`src/rtl/game_ctrl_pkg.sv`:
```
// Shared types for the snake game sequencer: game state encoding.
// Pure declarations; no logic, no latency.
package game_ctrl_pkg;

  typedef enum logic [1:0] {
    ST_IDLE  = 2'd0,
    ST_RUN   = 2'd1,
    ST_PAUSE = 2'd2,
    ST_OVER  = 2'd3
  } state_e;

endpackage

```
`src/rtl/game_ctrl_step_divider.sv`:
```
// Divides base ticks into step pulses of 'period' ticks; tick -> step 1 cycle.
// No backpressure: ticks are counted only while en is high, clear wins over en.
module game_ctrl_step_divider #(
  parameter int PERIOD_W = 4
) (
  input  logic                clk,
  input  logic                rst_n,
  input  logic                en,
  input  logic                clear,
  input  logic                tick,
  input  logic [PERIOD_W-1:0] period,
  output logic                step
);

  logic [PERIOD_W-1:0] tick_cnt_q, tick_cnt_d;
  logic                step_q, step_d;

  always_comb begin
    tick_cnt_d = tick_cnt_q;
    step_d     = 1'b0;
    if (clear) begin
      tick_cnt_d = '0;
    end else if (en && tick) begin
      // >= so a period that just shrank below the running count steps on the next tick
      if (tick_cnt_q >= period - PERIOD_W'(1)) begin
        tick_cnt_d = '0;
        step_d     = 1'b1;
      end else begin
        tick_cnt_d = tick_cnt_q + PERIOD_W'(1);
      end
    end
  end

  always_ff @(posedge clk or negedge rst_n) begin
    if (!rst_n) begin
      tick_cnt_q <= '0;
      step_q     <= 1'b0;
    end else begin
      tick_cnt_q <= tick_cnt_d;
      step_q     <= step_d;
    end
  end

  assign step = step_q;

endmodule

```
`src/rtl/game_ctrl.sv`:
```
// Snake game sequencer: state machine, step pacing, score and session high score.
// All outputs registered; every event reacts 1 cycle later. No backpressure.
module game_ctrl
  import game_ctrl_pkg::*;
#(
  parameter int PERIOD_W      = 4,
  parameter int SPEED_INIT    = 8,
  parameter int SPEED_MIN     = 2,
  parameter int SPEEDUP_EVERY = 4,
  parameter int SCORE_W       = 10
) (
  input  logic                clk,
  input  logic                rst_n,
  input  logic                tick,
  input  logic                start,
  input  logic                pause,
  input  logic                collision,
  input  logic                food_eaten,
  output logic                field_init,
  output logic                step,
  output logic [1:0]          state,
  output logic [PERIOD_W-1:0] period,
  output logic [SCORE_W-1:0]  score,
  output logic [SCORE_W-1:0]  hi_score
);

  localparam int EAT_W = (SPEEDUP_EVERY > 1) ? $clog2(SPEEDUP_EVERY) : 1;

  state_e              state_q, state_d;
  logic                field_init_q, field_init_d;
  logic [PERIOD_W-1:0] period_q, period_d;
  logic [SCORE_W-1:0]  score_q, score_d;
  logic [SCORE_W-1:0]  hi_score_q, hi_score_d;
  logic [EAT_W-1:0]    eat_cnt_q, eat_cnt_d;
  logic                div_en, div_clear;

  always_comb begin
    state_d      = state_q;
    field_init_d = 1'b0;
    period_d     = period_q;
    score_d      = score_q;
    hi_score_d   = hi_score_q;
    eat_cnt_d    = eat_cnt_q;
    div_en       = 1'b0;
    div_clear    = 1'b0;
    if (start) begin
      state_d      = ST_RUN;
      field_init_d = 1'b1;
      period_d     = PERIOD_W'(SPEED_INIT);
      score_d      = '0;
      eat_cnt_d    = '0;
      div_clear    = 1'b1;
    end else begin
      case (state_q)
        ST_RUN: begin
          if (collision) begin
            state_d = ST_OVER;
            if (score_q > hi_score_q) hi_score_d = score_q;
          end else if (pause) begin
            state_d = ST_PAUSE;
          end else begin
            div_en = 1'b1;
            if (food_eaten) begin
              if (score_q != '1) score_d = score_q + SCORE_W'(1);
              if (eat_cnt_q == EAT_W'(SPEEDUP_EVERY - 1)) begin
                eat_cnt_d = '0;
                if (period_q > PERIOD_W'(SPEED_MIN)) period_d = period_q - PERIOD_W'(1);
              end else begin
                eat_cnt_d = eat_cnt_q + EAT_W'(1);
              end
            end
          end
        end
        ST_PAUSE: if (pause) state_d = ST_RUN;
        default: ;
      endcase
    end
  end

  always_ff @(posedge clk or negedge rst_n) begin
    if (!rst_n) begin
      state_q      <= ST_IDLE;
      field_init_q <= 1'b0;
      period_q     <= PERIOD_W'(SPEED_INIT);
      score_q      <= '0;
      hi_score_q   <= '0;
      eat_cnt_q    <= '0;
    end else begin
      state_q      <= state_d;
      field_init_q <= field_init_d;
      period_q     <= period_d;
      score_q      <= score_d;
      hi_score_q   <= hi_score_d;
      eat_cnt_q    <= eat_cnt_d;
    end
  end

  game_ctrl_step_divider #(.PERIOD_W(PERIOD_W)) u_step_divider (
    .clk   (clk),
    .rst_n (rst_n),
    .en    (div_en),
    .clear (div_clear),
    .tick  (tick),
    .period(period_q),
    .step  (step)
  );

  assign field_init = field_init_q;
  assign state      = state_q;
  assign period     = period_q;
  assign score      = score_q;
  assign hi_score   = hi_score_q;

endmodule

```
`config.mk`:
```
export PLATFORM = asap7
export DESIGN_NAME = game_ctrl
export DESIGN_NICKNAME = d
export VERILOG_FILES = /design/src/rtl/game_ctrl_pkg.sv /design/src/rtl/game_ctrl_step_divider.sv /design/src/rtl/game_ctrl.sv
export SDC_FILE = /design/constraint.sdc
export NUM_CORES = 1
export LEC_CHECK = 0
export BUFFER_PORTS_ARGS = -buffer_cell BUFx4_ASAP7_75t_R
export CAP_MARGIN = 20
export CORE_UTILIZATION = 58
export CORNER = BC
export DETAILED_ROUTE_END_ITERATION = 8
export MAX_ROUTING_LAYER = M5
export PLACE_DENSITY = 0.82
export SETUP_SLACK_MARGIN = 15.0
export SLEW_MARGIN = 40
export SYNTH_ARGS = -nofsm -noshare
export SYNTH_HDL_FRONTEND = slang
export SYNTH_HIERARCHICAL = 1
export SYNTH_MINIMUM_KEEP_SIZE = 0
export SYNTH_SLANG_ARGS = --single-unit
```
`constraint.sdc`:
```
# times in ps, capacitances in fF
create_clock -name clk -period 290 [get_ports clk]
set_input_delay 29 -clock clk [delete_from_list [all_inputs] [get_ports clk]]
set_output_delay 29 -clock clk [all_outputs]
set_load 1 [all_outputs]
```
---- Word level (Yosys, flattened, before mapping) ----
Index checks and enable logic that the tools add are counted.
storage, ports and cells
  bits in registers ....................... 34
  latch bits .............................. 0
  RAM bits ................................ 0
  bits in read-only memories .............. 0
  bits of input ports ..................... 7
  output and inout port bits .............. 28
  memories kept ........................... 0
operators by class
  add/subtract/negate cells ............... 4
  $mul .................................... 0
  divide/modulo/power cells ............... 0
  magnitude comparators ................... 3
  equal/unequal tests ..................... 8
  shifts and indexed selects .............. 0
  multiplexer cells ....................... 35
  bitwise logic cells ..................... 1
  reductions and logical operators ........ 13
operators by type and width
  cell                                                            count
  2-to-1 mux 10 bit                                               6
  2-to-1 mux 4 bit                                                10
  2-to-1 mux 2 bit                                                10
  nonzero test 2 bit                                              6
  adder 10 x 1 -> 10 bit (second input constant)                  1
  greater-than comparator 10 bit                                  1
  inequality test 10 bit (second input constant)                  1
  2-to-1 mux 1 bit                                                8
  AND reduction 4 bit                                             2
  AND reduction 6 bit                                             1
  AND reduction 5 bit                                             1
  adder 4 x 1 -> 4 bit (second input constant)                    1
  == test 2 bit (second input constant)                           2
  >= comparator 4 bit                                             1
  greater-than comparator 4 x 2 -> 1 bit (second input constant)  1
  inequality test 2 bit (second input constant)                   2
  inequality test 4 bit (second input constant)                   1
  one-hot mux 2 bit (2 select lines)                              1
  subtractor 4 x 1 -> 4 bit (second input constant)               1
  inequality test 3 bit (second input constant)                   1
  AND reduction 3 bit                                             1
  nonzero test 3 bit                                              1
  adder 2 x 1 -> 2 bit (second input constant)                    1
  == test 2 x 1 -> 1 bit (second input constant)                  1
  2 further kinds                                                 2

---- Logic depth before layout (Yosys ltp) ----
Gate-level depths: netlist of the first run.
  depth in word-level cells ............... 8
  mapped depth ............................ 8
  depth with buffers taken out ............ 8

---- Hierarchy ----
Netlist of the first run, hierarchy kept.
modules (own cells, without submodules)
  module                  times used  cells an instance  area each (um2)
  game_ctrl               1           181                26.302
  game_ctrl_step_divider  1           45                 6.284

---- Worst setup path after synthesis of the first run ----
OpenSTA, ideal clock, no wires.
  path type ............................... register -> register
  start ................................... register score_q[0], in the netlist score[0]
  end ..................................... register score_q[6], in the netlist score[6]
  library setup time ...................... 14.6 ps
  data arrival time ....................... 204.7 ps
  slack ................................... 70.7 ps
  cell stages (with the launch flop) ...... 9
  path buffers ............................ 2
  period minus slack after synthesis ...... 219.3 ps
  cells stage by stage .................... DFFASRHQNx1 -> BUFx6f -> OR4x2 -> OR4x2 -> OAI21x1 -> BUFx6f -> OR4x2 -> XNOR2x1 -> AND2x4
between the ends
  longest elaborated chain between the ends .. 7
  elaborated cells between the ends (all ways) .. 10
ends and longest elaborated chain
  item                      RTL line         text
  start: declaration        game_ctrl.sv:32  logic [SCORE_W-1:0] score_q, score_d;
  start signal: assignment  game_ctrl.sv:92  score_q <= score_d;
  adder 10 x 1 -> 10 bit    game_ctrl.sv:64  if (score_q != '1) score_d = score_q + SCORE_W'(1);
  2-to-1 mux 10 bit         game_ctrl.sv:64
  2-to-1 mux 10 bit         game_ctrl.sv:63  if (food_eaten) begin
  2-to-1 mux 10 bit         game_ctrl.sv:59  end else if (pause) begin
  2-to-1 mux 10 bit         game_ctrl.sv:56  if (collision) begin
  2-to-1 mux 10 bit         game_ctrl.sv:54  case (state_q)
  2-to-1 mux 10 bit         game_ctrl.sv:46  if (start) begin
Several ways; a longest one is shown, not always the timed one. The select of a mux whose other input is x is not followed.
A chain may end at the register's enable or synchronous reset.

---- Worst setup path after layout of the first run ----
  start ................................... register score_q[1], in the netlist score[1]
  end ..................................... register score_q[8], in the netlist score[8]
Same word-level chain as after synthesis.

==> results of run 1 <==
==> per-layer routing <==
| layer | up-vias | wire length (um) |
|---|---|---|
| M3 | 108 | 269 |
| M4 | 30 | 42 |
| M7 | - | 0 |
| M1 | 848 | - |
| M5 | 0 | 25 |
| M6 | 0 | 0 |
| M2 | 1221 | 207 |
==> kinds of logic (layout without fill, tap and decap cells) <==
family,after synthesis,in the layout,share of synthesized area [%]
xor gates and xnor gates,20,20,10.1
adders and majority gates,1,1,0.403
AOI/OAI and AO/OA,57,57,20.8
DFF,34,34,39.6
other,2,34,0.268
and+or+nand+nor,64,64,20.4
buffers and inverters,48,84,8.50
==> registers in the layout, summed over array words and instances, names as in the netlist <==
name / cells
eat_cnt_q: 2
score: 10
u_step_divider/tick_cnt_q: 4
field_init: 1
hi_score: 10
state: 2
u_step_divider/step: 1
period: 4
==> per-stage QoR <==
stage | setup WS, ps | util [%] | std cells
after floorplan | 70.7 | - | 258
after global placement | 53.7 | 70.2 | 338
after detailed placement | 51.7 | 70.2 | 338
after CTS | 47.9 | 72.1 | 348
after global routing | 40.5 | 72.1 | 348
final | 47.6 | 72.1 | 348
==> worst max-delay path, stage by stage (launching register included) <==
cell and delay [ps]:
DFFASRHQNx1 57, OR4x2 42, OR4x2 38, OAI21x1 32, OR3x4 27, XNOR2x2 20
AND2x2 14
==> area by class of cell <==
cell class	instances	area, um^2	share of cell area [%]
multi-input cells	142	16.8	43.0
flip-flops and latches	34	12.9	32.9
repair buffers	39	3.88	9.91
inverters	37	1.63	4.17
well taps	54	1.57	4.02
tie cells	34	1.49	3.80
clock buffers	8	0.846	2.16
==> cell usage in the layout (no fill, tap or decap), types with 4 or more instances in the layout <==
cell type | netlist | final
AND3x1 | 4 | 4
AO22x1 | 5 | 5
XNOR2x1 | 5 | 5
OA211x2 | 12 | 12
OR3x4 | 4 | 4
XNOR2x2 | 11 | 11
OAI21x1 | 8 | 8
NOR2x1 | 5 | 5
BUFx4 | 0 | 34
AND2x4 | 4 | 4
TIEHIx1 | 2 | 34
NAND2x1 | 14 | 14
DFFASRHQNx1 | 34 | 34
XOR2x2 | 4 | 4
AOI21x1 | 15 | 15
AND2x2 | 9 | 9
BUFx2 | 4 | 8
INVx1 | 36 | 36
AO21x1 | 6 | 6
OR4x2 | 5 | 5
==> final timing paths <==
check | startpoint | end | slack [ps] | cells after the start
max in group asynchronous | rst_n | period[3] | 244 | 2
hold / removal | rst_n | hi_score[2] | 10 | 2
min in group clk | start | field_init | 12 | 2
setup / recovery | score[1] | score[8] | 48 | 6
setup reg to reg | score[1] | score[8] | 48 | 6
hold reg to reg | hi_score[0] | hi_score[0] | 43 | 1
==> power breakdown <==
| part | internal, W | switching, W |
|---|---|---|
| logic | 0.0000295 | 0.0000350 |
| registers | 0.000128 | 0.00000703 |
| clock network | 0.0000661 | 0.0000575 |
| total | 0.000224 | 0.0000995 |
==> impl_results.md, run 1 <==
- Tot Pwr: 0.000323 W
- GR Util M4: 2.43%
- CTS Hold Bufs: 2
- GRT M2 Usage: 18.2%
- Unrepaired setup endpoints after global routing: false
- Final count of negative-setup-slack endpoints: 0
- Final TNS setup: 0 ps
- Residual DRC count: 0
- Insertion delay to the later sink of the worst-skew pair: 38 ps
- Final ANT Viol Nets: 0
- Critical path endpoint category: register
- Layout fillers: 292
- Share of cells above drive strength 1: 38.1%
- Critical path arrival: 268 ps
- Worst Skew: 3.36 ps
- Cts repair resizes: 0
- Achievable Freq: 4130 MHz
- # rows: 27
- Post-synth cell types: 39
- Via count: 2,207
- CTS tree: done
- Clock buffer depth: 2
- Worst-margin pin slew: 88.0 ps
- Synth area leader: DFFASRHQNx1
- Synth Instances: 226
- Syn Std Cell Area: 32.6 um^2
- Chip Width: 9.50 um
- Status: complete, no violations
- Chip height: 9.50 um
- Register bit total from synthesis: 34
- Pwr dens: 8260 mW/mm^2
- Critical path launch point type: register
- Global routing's busiest layer: M2
- Depth of the CTS H-tree: 2
- GRT Total Usage: 10.6%
- Final max-slew violation count: 0
- Routed wire length: 545 um
- Nets@finish: 300
- WL per Instance: 1.57 um
- Synth Area per Inst: 0.144 um^2
- GR Util M3: 16.1%
- Post-layout min period: 242 ps
- Synth warn: 33
- IO Port Bufs: 34
- Synth-to-layout area growth: 20.1%
- Share of the synthesized area in the top cell type: 39.6%
- Ranking of synthesized cells by area: DFFASRHQNx1 (40%), XNOR2x2 (5.4%), AOI21x1 (5.4%)
- RD Place Congestion: 0.572
- Worst Setup Path Type: register to register
- DIE AREA: 90.2 um^2
- Initial core utilization: 60.0%
- VDD IR max: 2.12 mV
- Core area: 54.3 um^2
- Remaining global-route overflow: 0
- Antenna cells: 0
- Post-CTS setup buffer count: 0
- Final Cell Area: 39.1 um^2
- Final hold vios: 0
- Via/cell ratio: 6.34
- Slew Limit Headroom: 72.5%
- Pre-Repair DR Iteration Count: 3
- # clock sinks: 34
- Root Driver: BUFx2
- Static leakage: 24.5 nW
- Iter 0 DRT Violations: 26
- Count leader, synth: INVx1
- Fin Hold WS: 9.80 ps
- Post-DP HPWL: 423 um
- Period utilization: 83.6%
- Cts bufs inserted: 5
- First-pass GRT wire length: 933 um
- Sequential area share after synthesis: 39.6%
- Async S/R FF share, synth: 100%
- CTS clock-pin slew for the worst setup and hold paths: 22 ps
- CP Max Fanout: 11
- Largest net degree at the start of global routing: 35
- Vias in the first global route: 2,087
- Main synth FF type: DFFASRHQNx1
- I/O Pins: 35
- Worst hold-check path type: input port to asynchronous set/reset pin
- Worst EP required: 315 ps
- Synth top cells by count: INVx1 (36), DFFASRHQNx1 (34), AOI21x1 (15)
- Max-cap violations: 0
- Placed instance area: 38.2 um^2
Power figures use the tool's default switching activity.
==> inputs of run 2 (changes only) <==
ABC_AREA = 1   (was not set)
CORE_UTILIZATION = 54   (was 58)
PLACE_DENSITY = 0.79   (was 0.82)
clock period = 209 ps   (was 290 ps; I/O delays follow)
==> run 2 against run 1 <==
  * Sequential share of layout area fell by 10 points
  * Total power rose to 4.8 times the previous value
  * Non-clock buffer count up 56
  * Die area grew 33%
  * Area after synthesis rose by 33%
  * Via count grew 43%
  * Critical path depth is 2 higher
  * Combinational power grew to 16 times the previous value
  * Final area is 43% higher
  * Clock skew hardly changed
  * Setup slack lost 41 ps
  * Cell count rose by 51%
  * Critical endpoint is now score[4]
  * Largest power group is now combinational cells
==> impl_results.md, run 2 <==
- Nets@finish: 469 (was 300)
- RD Place Congestion: 0.608 (was 0.572)
- Root Driver: BUFx2 (unchanged)
- Async S/R FF share, synth: 100% (unchanged)
- Critical path endpoint category: register (unchanged)
- Residual DRC count: 0 (unchanged)
- Worst r2r src: score[6] (was score[1])
- Period utilization: 96.7% (was 83.6%)
- DIE AREA: 120 um^2 (was 90.2 um^2)
- Via/cell ratio: 6.00 (was 6.34)
- Max-cap violations: 0 (unchanged)
- Critical path launch point type: register (unchanged)
- Routed wire length: 846 um (was 545 um)
- Final TNS setup: 0 ps (unchanged)
- CP Max Fanout: 5 (was 11)
- Slew Limit Headroom: 78.6% (was 72.5%)
- IO Port Bufs: 34 (unchanged)
- Via count: 3,160 (was 2,207)
- # rows: 32 (was 27)
- Share of the synthesized area in the top cell type: 29.8% (was 39.6%)
- Layout fillers: 380 (was 292)
- Critical path endpoint: score[4] (was score[8])
- Most common cell after layout, fill and taps aside: BUFx3 (was INVx1)
- Pre-Repair DR Iteration Count: 4 (was 3)
- Share of cells above drive strength 1: 38.9% (was 38.1%)
- Status: complete, no violations (unchanged)
- Iter 0 DRT Violations: 67 (was 26)
- Vias in the first global route: 3,105 (was 2,087)
- Initial core utilization: 56.2% (was 60.0%)
- Cts bufs inserted: 5 (unchanged)
- Antenna cells: 0 (unchanged)
- Syn Std Cell Area: 43.2 um^2 (was 32.6 um^2)
- Flop2flop setup slack: 7 ps (was 48 ps)
- Achievable Freq: 4950 MHz (was 4130 MHz)
- M4 WL: 61 um (was 42 um)
- Synth warn: 33 (unchanged)
- CTS clock-pin slew for the worst setup and hold paths: 24 ps (was 22 ps)
- Register bit total from synthesis: 34 (unchanged)
- WL per Instance: 1.61 um (was 1.57 um)
- Final count of negative-setup-slack endpoints: 0 (unchanged)
- Ranking of synthesized cells by area: DFFASRHQNx1 (30%), NAND2x1 (11%), NOR2x1 (9.9%) (was DFFASRHQNx1 (40%), XNOR2x2 (5.4%), AOI21x1 (5.4%))
- Clock buffer depth: 2 (unchanged)
- Count leader, synth: NAND2x1 (was INVx1)
- R2R cell count: 8 (was 6)
- Worst-margin pin slew: 68.5 ps (was 88.0 ps)
- Largest net degree at the start of global routing: 35 (unchanged)
- Worst R2R End: score[4] (was score[8])
- I/O Pins: 35 (unchanged)
- CTS tree: done (unchanged)
- Static leakage: 32.5 nW (was 24.5 nW)
- Final ANT Viol Nets: 0 (unchanged)
- Pwr dens: 27,700 mW/mm^2 (was 8260 mW/mm^2)
- VDD IR max: 7.28 mV (was 2.12 mV)
- Post-DP HPWL: 635 um (was 423 um)
- Unrepaired setup endpoints after global routing: true (was false)
- Depth of the CTS H-tree: 2 (unchanged)
- Post-synth cell types: 32 (was 39)
- Core area: 77.0 um^2 (was 54.3 um^2)
- Chip height: 10.9 um (was 9.50 um)
- Final max-slew violation count: 0 (unchanged)
- Final Util: 72.9% (was 72.1%)
- Sequential area share after synthesis: 29.8% (was 39.6%)
- Synth area leader: DFFASRHQNx1 (unchanged)
- # clock sinks: 34 (unchanged)
- Synth top cells by count: NAND2x1 (52), NOR2x1 (49), OAI21x1 (36) (was INVx1 (36), DFFASRHQNx1 (34), AOI21x1 (15))
- M2 WL: 311 um (was 207 um)
- Main synth FF type: DFFASRHQNx1 (unchanged)
- Post-layout min period: 202 ps (was 242 ps)
- Critical path arrival: 228 ps (was 268 ps)
- Commonest non-fill, non-tap cells in the layout: BUFx3 (51), NAND2x1 (49), NOR2x1 (43), OAI21x1 (36) (was INVx1 (36), DFFASRHQNx1 (34), TIEHIx1 (34), BUFx4 (34), AOI21x1 (15))
- M3 Wirelength: 458 um (was 269 um)
- Worst EP required: 235 ps (was 315 ps)
- Chip Width: 10.9 um (was 9.50 um)
- Synth-to-layout area growth: 29.8% (was 20.1%)
- Synth Area per Inst: 0.127 um^2 (was 0.144 um^2)
- CP startpoint: score[6] (was score[1])
- Worst Setup Path Type: register to register (unchanged)
- Synth Instances: 341 (was 226)
- Worst hold-check path type: input port to register (was input port to asynchronous set/reset pin)
- Remaining global-route overflow: 0 (unchanged)
- GRT Total Usage: 11.6% (was 10.6%)
- Final hold vios: 0 (unchanged)
- First-pass GRT wire length: 1410 um (was 933 um)
- Worst Skew: 3.37 ps (was 3.36 ps)
- Insertion delay to the later sink of the worst-skew pair: 38 ps (about the same)
## run 2: changes by cell type after synthesis, moves of 11 or more
cell | previous run | this run
OAI21x1 | 8 | 36
INVx2 | 1 | 20
NAND3x1 | 1 | 15
NAND2x1 | 14 | 52
OA211x2 | 12 | 1
NOR2x1 | 5 | 49
## run 2: worst min-delay path by stage
| stage | from | endpoint | slack [ps] | cells after the start |
|---|---|---|---|---|
| finish | start | field_init | 2 | 2 |
| global route | start | field_init | 0.5 | 2 |
| floorplan | rst_n | period[3] | -5 | 0 |
| detailed placement | start | field_init | 34 | 1 |
| global placement | rst_n | state[1] | 33 | 1 |
| CTS | start | field_init | 2 | 2 |
## run 2: layout make-up
| cell class | count | area [um^2] | share of cell area [%] |
|---|---|---|---|
| tie cells | 34 | 1.49 | 2.65 |
| multi-input cells | 240 | 27.2 | 48.4 |
| clock buffers | 8 | 0.846 | 1.51 |
| repair buffers | 95 | 9.17 | 16.3 |
| flip-flops and latches | 34 | 12.9 | 23.0 |
| inverters | 52 | 2.70 | 4.81 |
| well taps | 64 | 1.87 | 3.33 |
## run 2: routing by layer
layer  global-route usage [%]  vias to the layer above  part of all wire, %
M6                          -                        0                    0
M7                          -                        -                    0
M2                       19.4                     1725                   37
M5                       1.86                        0                  1.8
M4                       1.86                       23                  7.2
M3                       19.6                      138                   54
M1                          -                     1274                    -
## run 2: cell families after synthesis
group / Yosys count / share of synthesized area [%]
simple gates: 149 / 35.0
compound gates: 75 / 19.7
buf+inv: 66 / 9.78
flops: 34 / 29.8
xor+xnor: 15 / 5.56
other cells: 2 / 0.202
## run 2: metrics by stage
stage / total power (W) / setup slack, ps / cell area [um^2] / hold slack (ps) / std cells
after global routing: 0.00161 / 3.93 / 56.1 / 0.523 / 527
after floorplan: 0.00105 / 16.3 / 44.7 / -4.89 / 373
after CTS: 0.00154 / 10.4 / 55.3 / 2.09 / 520
after detailed placement: 0.00124 / 3.88 / 51.0 / 34.3 / 487
final: 0.00155 / 7.00 / 56.1 / 2.43 / 527
after global placement: 0.00123 / 3.39 / 51.0 / 33.2 / 487
## run 2: timing repair
item,4_1_cts,5_1_grt
gates cloned,1,0
endpoints found under the hold margin,35,1
hold buffers,2,1
endpoints found under the setup margin,26,28
pin swaps,27,7
setup buffers,22,6
resized for setup,17,4
## run 2: critical path, stage by stage, from the launching register on
cell and delay (ps):
DFFASRHQNx1 55, BUFx3 20, OR4x2 37, NOR3x2 15, NAND2x2 9, OAI21x1 15, BUFx6f 19, NOR2x2 8
NOR2x1 7
## run 2: power by group
| part | total (W) | internal [W] | switching [W] |
|---|---|---|---|
| Combinational | 0.00104 | 0.000467 | 0.000573 |
| Sequential | 0.000336 | 0.000272 | 0.0000636 |
| Clock | 0.000177 | 0.0000919 | 0.0000849 |
==> inputs of run 3 (changes only) <==
CORE_UTILIZATION = 60   (was 54)
PLACE_DENSITY = 0.83   (was 0.79)
clock period = 205 ps   (was 209 ps; I/O delays follow)
==> run 3 against run 2 <==
  * Clock power grew 4%
  * Cell count grew 0.95%
  * Setup slack improved by 2.1 ps
  * Critical path type unchanged
  * Largest power group unchanged
==> impl_results.md, run 3 (synthesis results as in run 2) <==
- Final hold vios: 0 (unchanged)
- Nets@finish: 476 (was 469)
- Non-Filler Instances: 532 (was 527)
- Worst Setup Path Type: register to register (unchanged)
- Achievable Freq: 5100 MHz (was 4950 MHz)
- I/O Pins: 35 (unchanged)
- Via/cell ratio: 6.13 (was 6.00)
- Slew Limit Headroom: 74.6% (was 78.6%)
- IO Port Bufs: 34 (unchanged)
- Critical path launch point type: register (unchanged)
- M4 WL: 62 um (was 61 um)
- VDD IR max: 8.44 mV (was 7.28 mV)
- Final TNS setup: 0 ps (unchanged)
- Routed wire length: 896 um (was 846 um)
- Share of cells above drive strength 1: 39.6% (was 38.9%)
- Insertion delay to the later sink of the worst-skew pair: 39 ps (was 38 ps)
- Fin Hold WS: 7.98 ps (was 2.43 ps)
- Largest net degree at the start of global routing: 35 (unchanged)
- Residual DRC count: 0 (unchanged)
- Static leakage: 33.9 nW (was 32.5 nW)
- Worst Skew: 3.63 ps (was 3.37 ps)
- Via count: 3,261 (was 3,160)
- Placed instance count: 491 (was 487)
- Pwr dens: 28,000 mW/mm^2 (was 27,700 mW/mm^2)
- Commonest non-fill, non-tap cells in the layout: BUFx3 (53), NAND2x1 (49), NOR2x1 (44), OAI21x1 (36) (was BUFx3 (51), NAND2x1 (49), NOR2x1 (43), OAI21x1 (36))
- Core area: 70.5 um^2 (was 77.0 um^2)
- Depth of the CTS H-tree: 2 (unchanged)
- Iter 0 DRT Violations: 77 (was 67)
- Placed instance area: 51.8 um^2 (was 51.0 um^2)
- Global routing's busiest layer: M3 (unchanged)
- Final count of negative-setup-slack endpoints: 0 (unchanged)
- Worst hold-check path type: input port to asynchronous set/reset pin (was input port to register)
- Root Driver: BUFx2 (unchanged)
- GR Util M4: 2.09% (was 1.86%)
- Final Util: 81.0% (was 72.9%)
- CTS tree: done (unchanged)
- WL per Instance: 1.68 um (was 1.61 um)
- Final ANT Viol Nets: 0 (unchanged)
- Worst-margin pin slew: 81.4 ps (was 68.5 ps)
- Cts bufs inserted: 5 (unchanged)
- Most common cell after layout, fill and taps aside: BUFx3 (unchanged)
- Pre-Repair DR Iteration Count: 3 (was 4)
- Post-layout min period: 196 ps (was 202 ps)
- # rows: 31 (was 32)
- Clock buffer depth: 2 (unchanged)
- Vias in the first global route: 3,146 (was 3,105)
- Chip Width: 10.5 um (was 10.9 um)
- GRT M2 Usage: 19.4% (about the same)
- Status: complete, no violations (unchanged)
- Final Cell Area: 57.1 um^2 (was 56.1 um^2)
- Chip height: 10.5 um (was 10.9 um)
- Antenna cells: 0 (unchanged)
- GR Util M3: 22.4% (was 19.6%)
- DIE AREA: 110 um^2 (was 120 um^2)
- Worst EP required: 232 ps (was 235 ps)
- M3 Wirelength: 509 um (was 458 um)
- RD Place Congestion: 0.618 (was 0.608)
- Period utilization: 95.6% (was 96.7%)
- Unrepaired setup endpoints after global routing: true (unchanged)
- Final max-slew violation count: 0 (unchanged)
- Critical path endpoint category: register (unchanged)
- Initial core utilization: 61.3% (was 56.2%)
- GRT Total Usage: 12.6% (was 11.6%)
- Remaining global-route overflow: 0 (unchanged)
- CTS clock-pin slew for the worst setup and hold paths: 26 ps (was 24 ps)
- Post-DP HPWL: 655 um (was 635 um)
- Critical path arrival: 222 ps (was 228 ps)
- CP Max Fanout: 5 (unchanged)
- Synth-to-layout area growth: 32.1% (was 29.8%)
- First-pass GRT wire length: 1380 um (was 1410 um)
- M2 WL: 298 um (was 311 um)
- Max-cap violations: 0 (unchanged)
- # clock sinks: 34 (unchanged)
==> run 3: final cells by class <==
type                            count  area (um^2)
Tap cell                           62         1.81
Sequential cell                    34         12.9
Timing Repair Buffer              102         10.0
Fill cell                         318         13.4
Clock buffer                        7        0.773
Multi-Input combinational cell    240         27.3
Tie cell                           34         1.49
Inverter                           52         2.71
Clock inverter                      1       0.0875
==> run 3: final timing paths <==
kind	start	end	slack [ps]	depth (start not counted)
worst max-delay path	score[7]	hi_score[2]	9	8
worst min-delay path	rst_n	hi_score[2]	8	3
worst max register to register	score[7]	hi_score[2]	9	8
worst min register to register	period[3]	period[3]	42	1
max in group asynchronous	rst_n	period[3]	156	3
min in group clk	tick	u_step_divider/tick_cnt_q[0]	10	4
==> run 3: per-stage QoR <==
stage	total power, W	setup slack (ps)
2_1_floorplan	0.00109	13.8
3_3_place_gp	0.00128	6.36
3_5_place_dp	0.00130	3.90
4_1_cts	0.00151	10.2
5_1_grt	0.00165	2.06
6_report	0.00160	9.11
==> run 3: power breakdown <==
part	leakage, nW	internal [W]	switching [W]
Clock	0.663	0.0000908	0.0000931
Sequential	3.78	0.000277	0.0000696
Combinational	29.5	0.000485	0.000585
==> run 3: layer usage <==
| metal | part of all wire, % | vias to the layer above |
|---|---|---|
| M1 | - | 1287 |
| M2 | 33 | 1776 |
| M3 | 57 | 165 |
| M4 | 6.9 | 33 |
| M5 | 2.9 | 0 |
| M6 | 0 | 0 |
| M7 | 0 | - |
==> run 3: worst max-delay path: stages, from the launching register on <==
cell         delay, ps
DFFASRHQNx1         59
XNOR2x2             34
NAND2x2             12
NOR2x2              13
NAND2x2             14
NOR2x2              13
NOR2x2              17
OAI21x1             10
NAND2x1             10
==> run 3: timing repair <==
| action | CTS | global route |
|---|---|---|
| gates resized for setup | 7 | 19 |
| pin swaps | 11 | 24 |
| setup buffers | 12 | 14 |
| gates cloned | 1 | 2 |
| setup endpoints to repair | 26 | 26 |
| hold endpoints to repair | 36 | 3 |
| hold buffers | 2 | 2 |
